[config.mk]
export PLATFORM = ihp-sg13g2
export DESIGN_NAME = ibex_data_bus_demux_flat
export DESIGN_NICKNAME = d
export VERILOG_FILES = /design/src/rtl/ibex_data_bus_demux_if.sv /design/src/rtl/ibex_data_bus_demux.sv /design/src/flat_wrapper.sv
export SDC_FILE = /design/constraint.sdc
export NUM_CORES = 1
export LEC_CHECK = 0
export BUFFER_PORTS_ARGS = -buffer_cell sg13g2_buf_2
export CAP_MARGIN = 20
export CORE_MARGIN = 20
export CORE_UTILIZATION = 23
export CTS_CLUSTER_SIZE = 8
export DETAILED_ROUTE_END_ITERATION = 10
export PLACE_DENSITY_LB_ADDON = 0.1
export SLEW_MARGIN = 10
export SYNTH_ARGS = -nofsm -noshare
export SYNTH_HDL_FRONTEND = slang
export SYNTH_SLANG_ARGS = --single-unit
export TNS_END_PERCENT = 50
[constraint.sdc]
create_clock -name clk -period 0.85 [get_ports clk]
set_input_delay 0.085 -clock clk [delete_from_list [all_inputs] [get_ports clk]]
set_output_delay 0.085 -clock clk [all_outputs]
set_load 0.01 [all_outputs]
[src/rtl/ibex_data_bus_demux_if.sv]
// Ibex data bus bundle between one master (core LSU) and SLAVES_NUM slaves.
//   master modport : view of the core plus the slaves (drives m_* requests, s_* responses)
//   slave  modport : view of the demultiplexer (drives m_* responses, s_* requests)
// Slave i read data occupies s_rdata[i*DATA_W +: DATA_W].
interface ibex_data_bus_demux_if #(
    parameter int unsigned SLAVES_NUM = 2,
    parameter int unsigned DATA_W     = 32
);
    // master request channel
    logic                         m_req;
    logic [31:0]                  m_addr;
    logic                         m_we;
    logic [DATA_W/8-1:0]          m_be;
    logic [DATA_W-1:0]            m_wdata;
    // master response channel
    logic                         m_gnt;
    logic                         m_rvalid;
    logic                         m_err;
    logic [DATA_W-1:0]            m_rdata;
    // slave request channel (fields broadcast, s_req one-hot)
    logic [SLAVES_NUM-1:0]        s_req;
    logic [31:0]                  s_addr;
    logic                         s_we;
    logic [DATA_W/8-1:0]          s_be;
    logic [DATA_W-1:0]            s_wdata;
    // per-slave handshake and response
    logic [SLAVES_NUM-1:0]        s_gnt;
    logic [SLAVES_NUM-1:0]        s_rvalid;
    logic [SLAVES_NUM-1:0]        s_err;
    logic [SLAVES_NUM*DATA_W-1:0] s_rdata;

    modport master (
        output m_req, m_addr, m_we, m_be, m_wdata,
        input  m_gnt, m_rvalid, m_err, m_rdata,
        input  s_req, s_addr, s_we, s_be, s_wdata,
        output s_gnt, s_rvalid, s_err, s_rdata
    );

    modport slave (
        input  m_req, m_addr, m_we, m_be, m_wdata,
        output m_gnt, m_rvalid, m_err, m_rdata,
        output s_req, s_addr, s_we, s_be, s_wdata,
        input  s_gnt, s_rvalid, s_err, s_rdata
    );
endinterface

[src/rtl/ibex_data_bus_demux.sv]
// One-master, N-slave demultiplexer for the Ibex data bus.
// Requests are decoded by address (lowest matching slave wins), up to
// MAX_OUTSTANDING transactions may be in flight to a single target, and
// responses return to the master in order. Request and response paths are
// combinational; all outputs are forced to 0 while rst_n is low.
//
// Ports:
//   clk   - system clock
//   rst_n - asynchronous active-low reset
//   bus   - ibex_data_bus_demux_if.slave (master side m_*, slave side s_*)
//
// Optional feature: define DATA_BUS_ERR_SLAVE_EN to terminate unmapped
// accesses in an internal error responder (grant, then m_err=1 one cycle
// later). Without it, unmapped accesses go to slave 0.
module ibex_data_bus_demux #(
    parameter int unsigned                 SLAVES_NUM      = 2,
    parameter int unsigned                 DATA_W          = 32,
    parameter int unsigned                 MAX_OUTSTANDING = 2,
    parameter logic [SLAVES_NUM-1:0][31:0] SLAVE_BASE      = '0,
    parameter logic [SLAVES_NUM-1:0][31:0] SLAVE_MASK      = '0
) (
    input  logic                     clk,
    input  logic                     rst_n,
    ibex_data_bus_demux_if.slave     bus
);

    localparam int unsigned CW = $clog2(MAX_OUTSTANDING + 1);
`ifdef DATA_BUS_ERR_SLAVE_EN
    localparam int unsigned TW      = $clog2(SLAVES_NUM + 1);
    localparam int unsigned DEF_IDX = SLAVES_NUM;
`else
    localparam int unsigned TW      = (SLAVES_NUM > 1) ? $clog2(SLAVES_NUM) : 1;
    localparam int unsigned DEF_IDX = 0;
`endif

    logic [CW-1:0]         cnt_q, cnt_d;
    logic [TW-1:0]         tgt_q;
    logic [TW-1:0]         tgt_dec;
    logic                  hit;
    logic                  sel_gnt, sel_rvalid, sel_err;
    logic [DATA_W-1:0]     sel_rdata;
    logic                  rsp_valid, rsp_err;
    logic [DATA_W-1:0]     rsp_rdata;
    logic                  drain_last, fwd, gnt_c, accept;
    logic [SLAVES_NUM-1:0] s_req_c;
`ifdef DATA_BUS_ERR_SLAVE_EN
    logic                  dec_is_err, q_is_err, err_rsp_q;
`endif

    // Address decode: lowest matching slave index wins, else default target
    always_comb begin
        tgt_dec = TW'(DEF_IDX);
        hit     = 1'b0;
        for (int i = 0; i < int'(SLAVES_NUM); i++) begin
            if (!hit && ((bus.m_addr & SLAVE_MASK[i]) == SLAVE_BASE[i])) begin
                tgt_dec = TW'(i);
                hit     = 1'b1;
            end
        end
    end

    // Grant from the decoded slave, response fields from the outstanding target
    always_comb begin
        sel_gnt    = 1'b0;
        sel_rvalid = 1'b0;
        sel_err    = 1'b0;
        sel_rdata  = '0;
        for (int i = 0; i < int'(SLAVES_NUM); i++) begin
            if (tgt_dec == TW'(i)) begin
                sel_gnt = bus.s_gnt[i];
            end
            if (tgt_q == TW'(i)) begin
                sel_rvalid = bus.s_rvalid[i];
                sel_err    = bus.s_err[i];
                sel_rdata  = bus.s_rdata[i*DATA_W +: DATA_W];
            end
        end
    end

    // Response routing; stray responses are masked by the target/count check
`ifdef DATA_BUS_ERR_SLAVE_EN
    assign dec_is_err = !hit;
    assign q_is_err   = (tgt_q == TW'(SLAVES_NUM));
    assign rsp_valid  = (cnt_q != '0) & (q_is_err ? err_rsp_q : sel_rvalid);
    assign rsp_err    = q_is_err ? 1'b1 : sel_err;
    assign rsp_rdata  = q_is_err ? '0 : sel_rdata;
`else
    assign rsp_valid  = (cnt_q != '0) & sel_rvalid;
    assign rsp_err    = sel_err;
    assign rsp_rdata  = sel_rdata;
`endif

    // A response retiring the last outstanding transaction frees the target
    // in the same cycle, so a slave switch costs no extra cycle.
    assign drain_last = (cnt_q == CW'(1)) & rsp_valid;
    assign fwd        = ((cnt_q == '0) | (tgt_dec == tgt_q) | drain_last)
                      & (cnt_q < CW'(MAX_OUTSTANDING));

    // Request forwarding
    always_comb begin
        s_req_c = '0;
        for (int i = 0; i < int'(SLAVES_NUM); i++) begin
            s_req_c[i] = fwd & bus.m_req & (tgt_dec == TW'(i));
        end
    end

`ifdef DATA_BUS_ERR_SLAVE_EN
    assign gnt_c = fwd & (dec_is_err ? bus.m_req : sel_gnt);
`else
    assign gnt_c = fwd & sel_gnt;
`endif
    assign accept = bus.m_req & gnt_c;

    // Outstanding counter: accept and response in the same cycle cancel out
    always_comb begin
        cnt_d = cnt_q;
        case ({accept, rsp_valid})
            2'b10:   cnt_d = cnt_q + CW'(1);
            2'b01:   cnt_d = cnt_q - CW'(1);
            default: cnt_d = cnt_q;
        endcase
    end

    // Transaction state
    always_ff @(posedge clk or negedge rst_n) begin
        if (!rst_n) begin
            cnt_q <= '0;
            tgt_q <= '0;
        end else begin
            cnt_q <= cnt_d;
            if (accept) begin
                tgt_q <= tgt_dec;
            end
        end
    end

`ifdef DATA_BUS_ERR_SLAVE_EN
    // Error responder answers exactly one cycle after each grant
    always_ff @(posedge clk or negedge rst_n) begin
        if (!rst_n) begin
            err_rsp_q <= 1'b0;
        end else begin
            err_rsp_q <= accept & dec_is_err;
        end
    end
`endif

    // Outputs held at 0 during reset
    assign bus.s_req    = rst_n ? s_req_c      : '0;
    assign bus.s_addr   = rst_n ? bus.m_addr   : '0;
    assign bus.s_we     = rst_n ? bus.m_we     : 1'b0;
    assign bus.s_be     = rst_n ? bus.m_be     : '0;
    assign bus.s_wdata  = rst_n ? bus.m_wdata  : '0;
    assign bus.m_gnt    = rst_n ? gnt_c        : 1'b0;
    assign bus.m_rvalid = rst_n ? rsp_valid    : 1'b0;
    assign bus.m_err    = rst_n ? rsp_err      : 1'b0;
    assign bus.m_rdata  = rst_n ? rsp_rdata    : '0;

endmodule
[src/flat_wrapper.sv]
// flat-port wrapper written by rule: the top's interface ports become plain ports
module ibex_data_bus_demux_flat 
#(
    parameter int unsigned                 SLAVES_NUM      = 2,
    parameter int unsigned                 DATA_W          = 32,
    parameter int unsigned                 MAX_OUTSTANDING = 2,
    parameter logic [SLAVES_NUM-1:0][31:0] SLAVE_BASE      = '0,
    parameter logic [SLAVES_NUM-1:0][31:0] SLAVE_MASK      = '0
)
  (clk, rst_n, bus_m_req, bus_m_addr, bus_m_we, bus_m_be, bus_m_wdata, bus_m_gnt, bus_m_rvalid, bus_m_err, bus_m_rdata, bus_s_req, bus_s_addr, bus_s_we, bus_s_be, bus_s_wdata, bus_s_gnt, bus_s_rvalid, bus_s_err, bus_s_rdata);
  ibex_data_bus_demux_if #(.SLAVES_NUM(SLAVES_NUM), .DATA_W(DATA_W)) bus_i ();
  input  logic clk;
  input  logic rst_n;
  input wire logic [$bits(bus_i.m_req)-1:0] bus_m_req;
  input wire logic [$bits(bus_i.m_addr)-1:0] bus_m_addr;
  input wire logic [$bits(bus_i.m_we)-1:0] bus_m_we;
  input wire logic [$bits(bus_i.m_be)-1:0] bus_m_be;
  input wire logic [$bits(bus_i.m_wdata)-1:0] bus_m_wdata;
  output wire logic [$bits(bus_i.m_gnt)-1:0] bus_m_gnt;
  output wire logic [$bits(bus_i.m_rvalid)-1:0] bus_m_rvalid;
  output wire logic [$bits(bus_i.m_err)-1:0] bus_m_err;
  output wire logic [$bits(bus_i.m_rdata)-1:0] bus_m_rdata;
  output wire logic [$bits(bus_i.s_req)-1:0] bus_s_req;
  output wire logic [$bits(bus_i.s_addr)-1:0] bus_s_addr;
  output wire logic [$bits(bus_i.s_we)-1:0] bus_s_we;
  output wire logic [$bits(bus_i.s_be)-1:0] bus_s_be;
  output wire logic [$bits(bus_i.s_wdata)-1:0] bus_s_wdata;
  input wire logic [$bits(bus_i.s_gnt)-1:0] bus_s_gnt;
  input wire logic [$bits(bus_i.s_rvalid)-1:0] bus_s_rvalid;
  input wire logic [$bits(bus_i.s_err)-1:0] bus_s_err;
  input wire logic [$bits(bus_i.s_rdata)-1:0] bus_s_rdata;
  assign bus_i.m_req = bus_m_req;
  assign bus_i.m_addr = bus_m_addr;
  assign bus_i.m_we = bus_m_we;
  assign bus_i.m_be = bus_m_be;
  assign bus_i.m_wdata = bus_m_wdata;
  assign bus_m_gnt = bus_i.m_gnt;
  assign bus_m_rvalid = bus_i.m_rvalid;
  assign bus_m_err = bus_i.m_err;
  assign bus_m_rdata = bus_i.m_rdata;
  assign bus_s_req = bus_i.s_req;
  assign bus_s_addr = bus_i.s_addr;
  assign bus_s_we = bus_i.s_we;
  assign bus_s_be = bus_i.s_be;
  assign bus_s_wdata = bus_i.s_wdata;
  assign bus_i.s_gnt = bus_s_gnt;
  assign bus_i.s_rvalid = bus_s_rvalid;
  assign bus_i.s_err = bus_s_err;
  assign bus_i.s_rdata = bus_s_rdata;
  ibex_data_bus_demux #(.SLAVES_NUM(SLAVES_NUM), .DATA_W(DATA_W), .MAX_OUTSTANDING(MAX_OUTSTANDING), .SLAVE_BASE(SLAVE_BASE), .SLAVE_MASK(SLAVE_MASK)) u_core (.clk(clk), .rst_n(rst_n), .bus(bus_i));
endmodule
==> parameters.txt, run 1 <==
Parameter                              Value

Pwr
  Maximum resistive drop on vdd ... 0.00155 V
  Switching pwr ... 308 uW
  Portion of total power attributed to sequential cells ... 17.5%
  Switching part of the total power ... 32.6%
  Part of the power in combinational logic ... 65.3%
  Internal power ... 639 uW
  Fraction of power consumed by the clock network ... 17.3%
  Power after layout ... 947 uW
  Leak ... 196 nW
  Power density over the cells ... 289 nW/um^2

Timing
  Number of hold violations in the final report ... 0
  Maximum clock skew at final layout ... 0.770 ps
  Max-Slew Margin vs Limit ... 95.0%
  Setup slack of the critical path after layout ... 107 ps
  Setup repair after global routing missed its margin ... no
  Final critical path time including I/O delays and setup ... 743 ps
  Highest attainable clock frequency ... 1.35 GHz
  Pins over their fanout limit ... 0
  Final Cycle Share ... 87.4%
  Max-slew violations ... 0
  Transition time of the tightest slew-check pin ... 126 ps
  Hold slack ... 114 ps
  Number of endpoints failing setup at the final stage ... 0
  Summed negative setup slack over all endpoints ... 0 ps

Floorplan
  Top-level port count ... 248
  Site row count ... 20
  Die area ... 14,300 um^2
  Die width ... 119 um
  Initial cell density of the core ... 24.2%
  DIE HEIGHT ... 119 um
  Count of inserted tapcells ... 0
  Std-Cell Core Area ... 5990 um^2

Clocking
  Clock transition at the register clock pins on the worst setup and hold paths after CTS ... 20 ps
  Clk sink count ... 2
  Inserted Clock Buffers ... 3
  Clk root buf ... buf_4
  Maximum root-to-sink buffer count ... 2
  Count of buffers added by post-CTS timing repair for setup ... 0
  Post_cts resized ... 0
  Clock insertion delay at the later pin of the skew report ... 150 ps
  Total of hold buffers inserted after clock tree synthesis ... 0
  Count of H-tree levels built during CTS ... 1
  Clock tree from TritonCTS ... done

Placement
  Estimated wirelength of the detail-placed design ... 8.83 mm
  Total placed instance area ... 3240 um^2
  Last weighted congestion value of the routability-driven placer ... 0.671
  Cell total after placement ... 352
  IO buf count ... 211
  DP Worst Slack ... 95.4 ps

Critical path
  Worst-path cell chain ... buf_2 -> buf_2 -> buf_1 -> and2_1 -> buf_2
  Max stage delay cell, worst path ... buf_1
  Worst Setup Start Kind ... primary input
  Worst setup path class ... primary input to primary output
  Peak fanout along the critical path ... 8
  Worst path required time ... 760 ps
  Type of destination of the critical path ... primary output
  Data arrival time at the worst-slack endpoint ... 660 ps
  Largest stage delay on the critical path ... 150 ps
  Most frequent CP cell ... buf_2
  Setup slack of the worst register-to-register path ... 210 ps

Cells and area
  Post-layout util ... 54.8%
  Leading cell type in the layout, fill and taps excluded ... buf_2
  Area growth from synthesis to final layout ... 126%
  Non-Filler Instances ... 355
  Antenna cells ... 0
  Nets@finish ... 499
  Largest reg by FF count ... u_core.cnt_q
  Max FFs per register ... 2
  Largest registers ... u_core.cnt_q: 2 flops
  Commonest non-fill, non-tap cells in the layout ... buf_2, and2_1, buf_1, buf_4
  Final std cell area, no fill ... 3280 um^2
  Share of cells above drive strength 1 ... 61.4%
  Filler Cells Inserted ... 374

Routing
  Drc violations ... 0
  Total iterations of the first detailed-routing run ... 4
  Ratio of routed vias to standard cells ... 4.15
  WL final ... 9.49 mm
  Number of routed nets with antenna violations ... 0
  Routed length per placed instance ... 26.7 um
  Vias after detailed routing ... 1,473
  1st-iter DRT viols ... 77

Logic synthesis
  Number of distinct library cell variants in the gate-level netlist after synthesis ... 17
  Synth Area per Inst ... 10.8 um^2
  Share of synthesized area occupied by flip-flops and latches ... 6.75%
  Cell taking the most area after synthesis ... and2_1
  Yosys reg bits ... 2
  XOR/XNOR Fraction of Synth Area ... 1.00%
  Share of the synthesized area in the top cell type ... 65.0%
  Multiplexer share of the synthesized area ... 0%
  Number of warnings issued by yosys ... 1
  Top cells by area, synth ... and2_1, buf_8, dfrbpq_1
  Combinational family with the most area after synthesis ... simple AND/OR/NAND/NOR gates
  Number of standard cells after synthesis ... 134
  Fraction of the mapped netlist area in simple logic gates ... 70.1%
  Net count after synthesis ... 276
  Synthesized cell area ... 1450 um^2
  Compound-Gate Fraction of Synth Area ... 1.37%

Global route
  Combined global-route utilization of all metal layers ... 8.39%
  First-pass GRT wire length ... 12.3 mm
  Number of antenna violations at the first check in global routing ... 0
  Largest net degree at the start of global routing ... 9
  Number of global-route vias before repair ... 1,460
  Sum of overflow across all layers after global routing ... 0

Job
  Max-capacitance violation count ... 0

Status
  Outcome ... complete, no violations

Min path
  Tightest Hold Check Type ... primary input to register
[path summary, 6_finish.rpt]
path | startpoint | to | depth (start not counted)
hold / removal | bus_s_gnt[0] | u_core.cnt_q[1] | 3
min in group asynchronous | rst_n | u_core.cnt_q[0] | 3
hold reg to reg | u_core.cnt_q[1] | u_core.cnt_q[1] | 2
setup reg to reg | u_core.cnt_q[0] | u_core.cnt_q[1] | 3
max in group asynchronous | rst_n | u_core.cnt_q[1] | 3
setup / recovery | rst_n | bus_m_rdata[0] | 5
[layout make-up]
type	instances	area (um^2)	area share, %
Timing Repair Buffer	231	2070	63.0
Multi-Input combinational cell	116	1050	32.1
Clock buffer	3	43.5	1.33
Sequential cell	2	98.0	2.99
Tie cell	1	7.26	0.221
Inverter	2	10.9	0.332
[layer usage]
layer / routed length, um / vias to the layer above / track usage (%)
Metal5: 0 / - / 0
Metal4: 0 / 0 / 0
Metal3: 4600 / 0 / 14.5
Metal2: 4880 / 636 / 19.6
Metal1: - / 837 / -
[critical path, delay by kind of cell]
family	cells	cell delay (ps)
buffers and inverters	4	450
and+or+nand+nor	1	120
[cell usage after synthesis]
cell / count
buf_8: 9
a22oi_1: 1
dfrbpq_1: 2
inv_1: 2
nor2_1: 2
nand3_1: 1
tielo: 1
o21ai_1: 1
nand2_1: 2
buf_1: 1
nor3_1: 2
nand2b_1: 1
buf_2: 2
xor2_1: 1
and2_1: 104
nor2b_1: 1
buf_16: 1
[kinds of logic (layout without fill, tap and decap cells)]
| family | after synthesis | count (layout) |
|---|---|---|
| DFF | 2 | 2 |
| and+or+nand+nor | 113 | 113 |
| other | 1 | 1 |
| xor gates and xnor gates | 1 | 1 |
| buffers and inverters | 15 | 236 |
| AOI/OAI and AO/OA | 2 | 2 |
[power groups by stage]
stage	logic, mW	clock network, mW	registers, mW
finish	0.618	0.163	0.166
global route	0.667	0.172	0.169
CTS	0.623	0.167	0.166
detailed placement	0.621	0	0.167
global placement	0.619	0	0.167
floorplan	0.285	0	0.162
(Power assumes the default switching activity.)
==> inputs of run 2 (changes only) <==
==> constraint.sdc (replaced) <==
create_clock -name clk -period 0.85 [get_ports clk]
set_input_delay 0.0425 -clock clk [delete_from_list [all_inputs] [get_ports clk]]
set_output_delay 0.0425 -clock clk [all_outputs]
set_load 0.01 [all_outputs]
==> parameters.txt, run 2 (synthesis gave the netlist of run 1 again) <==
Parameter                              Value

Placement
  Cell total after placement ... 355
  Total placed instance area ... 3290 um^2
  Last weighted congestion value of the routability-driven placer ... 0.666
  Estimated wirelength of the detail-placed design ... 8.71 mm
  IO buf count ... 211

Timing
  Max-Slew Margin vs Limit ... 94.8%
  Final critical path time including I/O delays and setup ... 774 ps
  Number of endpoints failing setup at the final stage ... 0
  Transition time of the tightest slew-check pin ... 130 ps
  Pins over their fanout limit ... 0
  Highest attainable clock frequency ... 1.29 GHz
  Final Cycle Share ... 91.1%
  Hold slack ... 74.2 ps
  Maximum clock skew at final layout ... 0.00994 ps
  Setup repair after global routing missed its margin ... no
  Max-slew violations ... 0
  Number of hold violations in the final report ... 0
  Summed negative setup slack over all endpoints ... 0 ps

Global route
  Combined global-route utilization of all metal layers ... 8.25%
  Largest net degree at the start of global routing ... 9
  First-pass GRT wire length ... 12.2 mm
  Number of antenna violations at the first check in global routing ... 0
  Number of global-route vias before repair ... 1,439
  Sum of overflow across all layers after global routing ... 0

Clocking
  Clock tree from TritonCTS ... done
  Inserted Clock Buffers ... 3
  Clock transition at the register clock pins on the worst setup and hold paths after CTS ... 20 ps
  Maximum root-to-sink buffer count ... 2
  Post_cts resized ... 0
  Total of hold buffers inserted after clock tree synthesis ... 0
  Count of buffers added by post-CTS timing repair for setup ... 0
  Clock insertion delay at the later pin of the skew report ... 150 ps
  Clk root buf ... buf_4
  Count of H-tree levels built during CTS ... 1
  Clk sink count ... 2

Critical path
  Largest stage delay on the critical path ... 130 ps
  Data arrival time at the worst-slack endpoint ... 730 ps
  Peak fanout along the critical path ... 8
  Max stage delay cell, worst path ... buf_1
  Worst setup path class ... primary input to primary output
  Worst-path cell chain ... buf_2 -> buf_8 -> buf_8 -> buf_1 -> buf_1 -> and2_1 -> buf_2
  Worst Setup Start Kind ... primary input
  Setup slack of the worst register-to-register path ... 200 ps
  Type of destination of the critical path ... primary output
  Worst path required time ... 810 ps

Cells and area
  Antenna cells ... 0
  Area growth from synthesis to final layout ... 130%
  Share of cells above drive strength 1 ... 61.2%
  Largest reg by FF count ... u_core.cnt_q
  Commonest non-fill, non-tap cells in the layout ... buf_2, and2_1, buf_1, buf_4
  Nets@finish ... 502
  Final std cell area, no fill ... 3340 um^2
  Non-Filler Instances ... 358
  Largest registers ... u_core.cnt_q: 2 flops
  Max FFs per register ... 2
  Leading cell type in the layout, fill and taps excluded ... buf_2
  Filler Cells Inserted ... 387

Routing
  1st-iter DRT viols ... 36
  Vias after detailed routing ... 1,489
  WL final ... 9.36 mm
  Drc violations ... 0
  Ratio of routed vias to standard cells ... 4.16
  Number of routed nets with antenna violations ... 0
  Total iterations of the first detailed-routing run ... 4
  Routed length per placed instance ... 26.1 um

Job
  Max-capacitance violation count ... 0

Floorplan
  Count of inserted tapcells ... 0
  Top-level port count ... 248
  Die width ... 119 um
  Die area ... 14,300 um^2
  DIE HEIGHT ... 119 um
  Initial cell density of the core ... 24.2%
  Std-Cell Core Area ... 5990 um^2
  Site row count ... 20

Pwr
  Maximum resistive drop on vdd ... 0.00179 V
  Leak ... 192 nW
  Power density over the cells ... 287 nW/um^2
  Power after layout ... 959 uW

Min path
  Tightest Hold Check Type ... primary input to register

Status
  Outcome ... complete, no violations
-- run 2: changes by cell type in the layout (fill, tap and decap cells not counted), sizes merged --
cell and delta:
buf +3
-- run 2: critical path: cells and delay by family --
kind                   cells  cell delay [ps]
buffers and inverters      6              610
and+or+nand+nor            1               80
-- run 2: routing by layer --
metal   track usage [%]  wire length, um  up-vias
Metal4                0                0        0
Metal1                -                -      843
Metal5                0                0        -
Metal3             14.3             4610        0
Metal2             19.3             4740      646
-- run 2: per-stage QoR --
step / utilization (%) / worst slack [ps]
2_1_floorplan: - / 271
3_3_place_gp: 54.9 / 174
3_5_place_dp: 55.0 / 59.1
4_1_cts: 55.7 / 55.1
5_1_grt: 55.7 / 9.58
6_report: 55.7 / 75.9
-- run 2: final timing paths --
path,start,cells after the start,end
setup / recovery,rst_n,7,bus_s_wdata[21]
hold / removal,bus_s_gnt[0],3,u_core.cnt_q[1]
setup reg to reg,u_core.cnt_q[0],3,u_core.cnt_q[1]
hold reg to reg,u_core.cnt_q[1],2,u_core.cnt_q[1]
max in group asynchronous,rst_n,1,u_core.cnt_q[0]
min in group asynchronous,rst_n,1,u_core.cnt_q[1]
-- run 2: final cells by class --
class,instances,area [um^2],area share [%]
Clock buffer,3,43.5,1.31
Inverter,2,10.9,0.326
Multi-Input combinational cell,116,1050,31.5
Sequential cell,2,98.0,2.94
Tie cell,1,7.26,0.218
Timing Repair Buffer,234,2120,63.7
-- run 2: power by group --
| part | switching, mW | internal [mW] |
|---|---|---|
| clock network | 0.0376 | 0.128 |
| logic | 0.260 | 0.369 |
| registers | 0.0130 | 0.152 |
==> inputs of run 3 (changes only) <==
--- a/config.mk
+++ b/config.mk
@@ -9,6 +9,7 @@
 export CAP_MARGIN = 20
 export CORE_MARGIN = 20
 export CORE_UTILIZATION = 23
+export CTS_BUF_LIST = sg13g2_buf_16
 export CTS_CLUSTER_SIZE = 8
 export DETAILED_ROUTE_END_ITERATION = 10
 export PLACE_DENSITY_LB_ADDON = 0.1
==> parameters.txt, run 3 (synthesis gave the netlist of run 1 again) <==
Parameter                              Value

Clocking
  Clock tree from TritonCTS ... done
  Clock transition at the register clock pins on the worst setup and hold paths after CTS ... 20 ps
  Count of H-tree levels built during CTS ... 1
  Clock insertion delay at the later pin of the skew report ... 110 ps
  Post_cts resized ... 0
  Maximum root-to-sink buffer count ... 2
  Count of buffers added by post-CTS timing repair for setup ... 0
  Clk sink count ... 2
  Clk root buf ... buf_16
  Total of hold buffers inserted after clock tree synthesis ... 0
  Inserted Clock Buffers ... 3

Routing
  Wl on Metal2 ... 4.71 mm
  WL final ... 9.34 mm
  1st-iter DRT viols ... 49
  Vias after detailed routing ... 1,484
  Routed length per placed instance ... 26.1 um
  Metal4 Wirelength ... 0 um
  Ratio of routed vias to standard cells ... 4.15
  Drc violations ... 0
  Routed length on Metal3 ... 4.63 mm
  Total iterations of the first detailed-routing run ... 4
  Number of routed nets with antenna violations ... 0

Placement
  Last weighted congestion value of the routability-driven placer ... 0.666
  Estimated wirelength of the detail-placed design ... 8.71 mm
  Total placed instance area ... 3290 um^2
  Cell total after placement ... 355
  IO buf count ... 211

Cells and area
  Antenna cells ... 0
  Area growth from synthesis to final layout ... 136%
  Commonest non-fill, non-tap cells in the layout ... buf_2, and2_1, buf_1, buf_16
  Max FFs per register ... 2
  Largest reg by FF count ... u_core.cnt_q
  Leading cell type in the layout, fill and taps excluded ... buf_2
  Nets@finish ... 502
  Largest registers ... u_core.cnt_q: 2 flops
  Non-Filler Instances ... 358
  Filler Cells Inserted ... 377
  Final std cell area, no fill ... 3430 um^2
  Share of cells above drive strength 1 ... 61.2%

Pwr
  Part of the power in combinational logic ... 45.3%
  Leak ... 190 nW
  Power density over the cells ... 404 nW/um^2
  Fraction of power consumed by the clock network ... 42.8%
  Switching pwr ... 355 uW
  Internal power ... 1.03 mW
  Maximum resistive drop on vdd ... 0.00179 V
  Switching part of the total power ... 25.6%
  Portion of total power attributed to sequential cells ... 11.9%

Critical path
  Worst setup path class ... primary input to primary output
  Peak fanout along the critical path ... 8
  Worst path required time ... 810 ps
  Worst Setup Start Kind ... primary input
  Data arrival time at the worst-slack endpoint ... 740 ps
  Type of destination of the critical path ... primary output

Floorplan
  Die area ... 14,300 um^2
  Initial cell density of the core ... 24.2%
  Top-level port count ... 248
  DIE HEIGHT ... 119 um
  Count of inserted tapcells ... 0
  Std-Cell Core Area ... 5990 um^2
  Die width ... 119 um
  Site row count ... 20

Timing
  Number of hold violations in the final report ... 0
  Summed negative setup slack over all endpoints ... 0 ps
  Transition time of the tightest slew-check pin ... 130 ps
  Max-Slew Margin vs Limit ... 94.8%
  Setup repair after global routing missed its margin ... no
  Highest attainable clock frequency ... 1.29 GHz
  Max-slew violations ... 0
  Final critical path time including I/O delays and setup ... 778 ps
  Pins over their fanout limit ... 0
  Number of endpoints failing setup at the final stage ... 0
  Maximum clock skew at final layout ... 0.232 ps
  Final Cycle Share ... 91.5%

Global route
  Largest net degree at the start of global routing ... 9
  Number of antenna violations at the first check in global routing ... 0
  Sum of overflow across all layers after global routing ... 0
  Combined global-route utilization of all metal layers ... 8.28%
  First-pass GRT wire length ... 12.2 mm
  Number of global-route vias before repair ... 1,436

Min path
  Tightest Hold Check Type ... primary input to register

Status
  Outcome ... complete, no violations

Job
  Max-capacitance violation count ... 0
-- run 3: cell count changes in the layout (fill, tap and decap cells not counted) --
cell	change
buf_16	+3
buf_4	-3
-- run 3: worst paths after layout --
kind | start | endpoint | slack (ps) | cells past startpoint
setup / recovery | rst_n | bus_s_wdata[21] | 70 | 7
hold / removal | bus_s_gnt[0] | u_core.cnt_q[1] | 110 | 3
setup reg to reg | u_core.cnt_q[0] | u_core.cnt_q[1] | 210 | 3
hold reg to reg | u_core.cnt_q[1] | u_core.cnt_q[1] | 330 | 2
max in group asynchronous | rst_n | u_core.cnt_q[0] | 660 | 1
min in group asynchronous | rst_n | u_core.cnt_q[1] | 160 | 1
-- run 3: layout make-up --
cell class	count	area, um^2	area share, %
tie	1	7.26	0.212
multi-input combinational	116	1050	30.7
timing repair buffer	234	2120	62.0
inverter	2	10.9	0.317
clock buffer	3	136	3.97
sequential	2	98.0	2.86
-- run 3: routing by layer --
layer / up-vias / GRT usage, % / part of all wire (%)
Metal1: 842 / - / -
Metal2: 642 / 19.5 / 50
Metal3: 0 / 14.3 / 50
Metal4: 0 / 0 / 0
Metal5: - / 0 / 0
-- run 3: critical path: stages --
cell and delay [ps]:
buf_2 110, buf_8 110, buf_8 70, buf_1 130, buf_1 110, and2_1 80
buf_2 80
-- run 3: stage by stage --
| step | setup slack, ps | hold slack [ps] | total power, mW | utilization [%] |
|---|---|---|---|---|
| after floorplan | 271 | 140 | 0.448 | - |
| after global placement | 174 | 231 | 0.795 | 54.9 |
| after detailed placement | 59.1 | 230 | 0.797 | 55.0 |
| after CTS | 55.1 | 109 | 1.40 | 57.3 |
| after global routing | 2.62 | 118 | 1.46 | 57.3 |
| final | 71.9 | 112 | 1.39 | 57.3 |
-- run 3: power groups by stage --
stage	Combinational (mW)	Sequential (mW)	Clock (mW)
global route	0.677	0.168	0.612
CTS	0.633	0.166	0.598
global placement	0.629	0.166	0
floorplan	0.285	0.162	0
finish	0.628	0.165	0.594
detailed placement	0.631	0.166	0
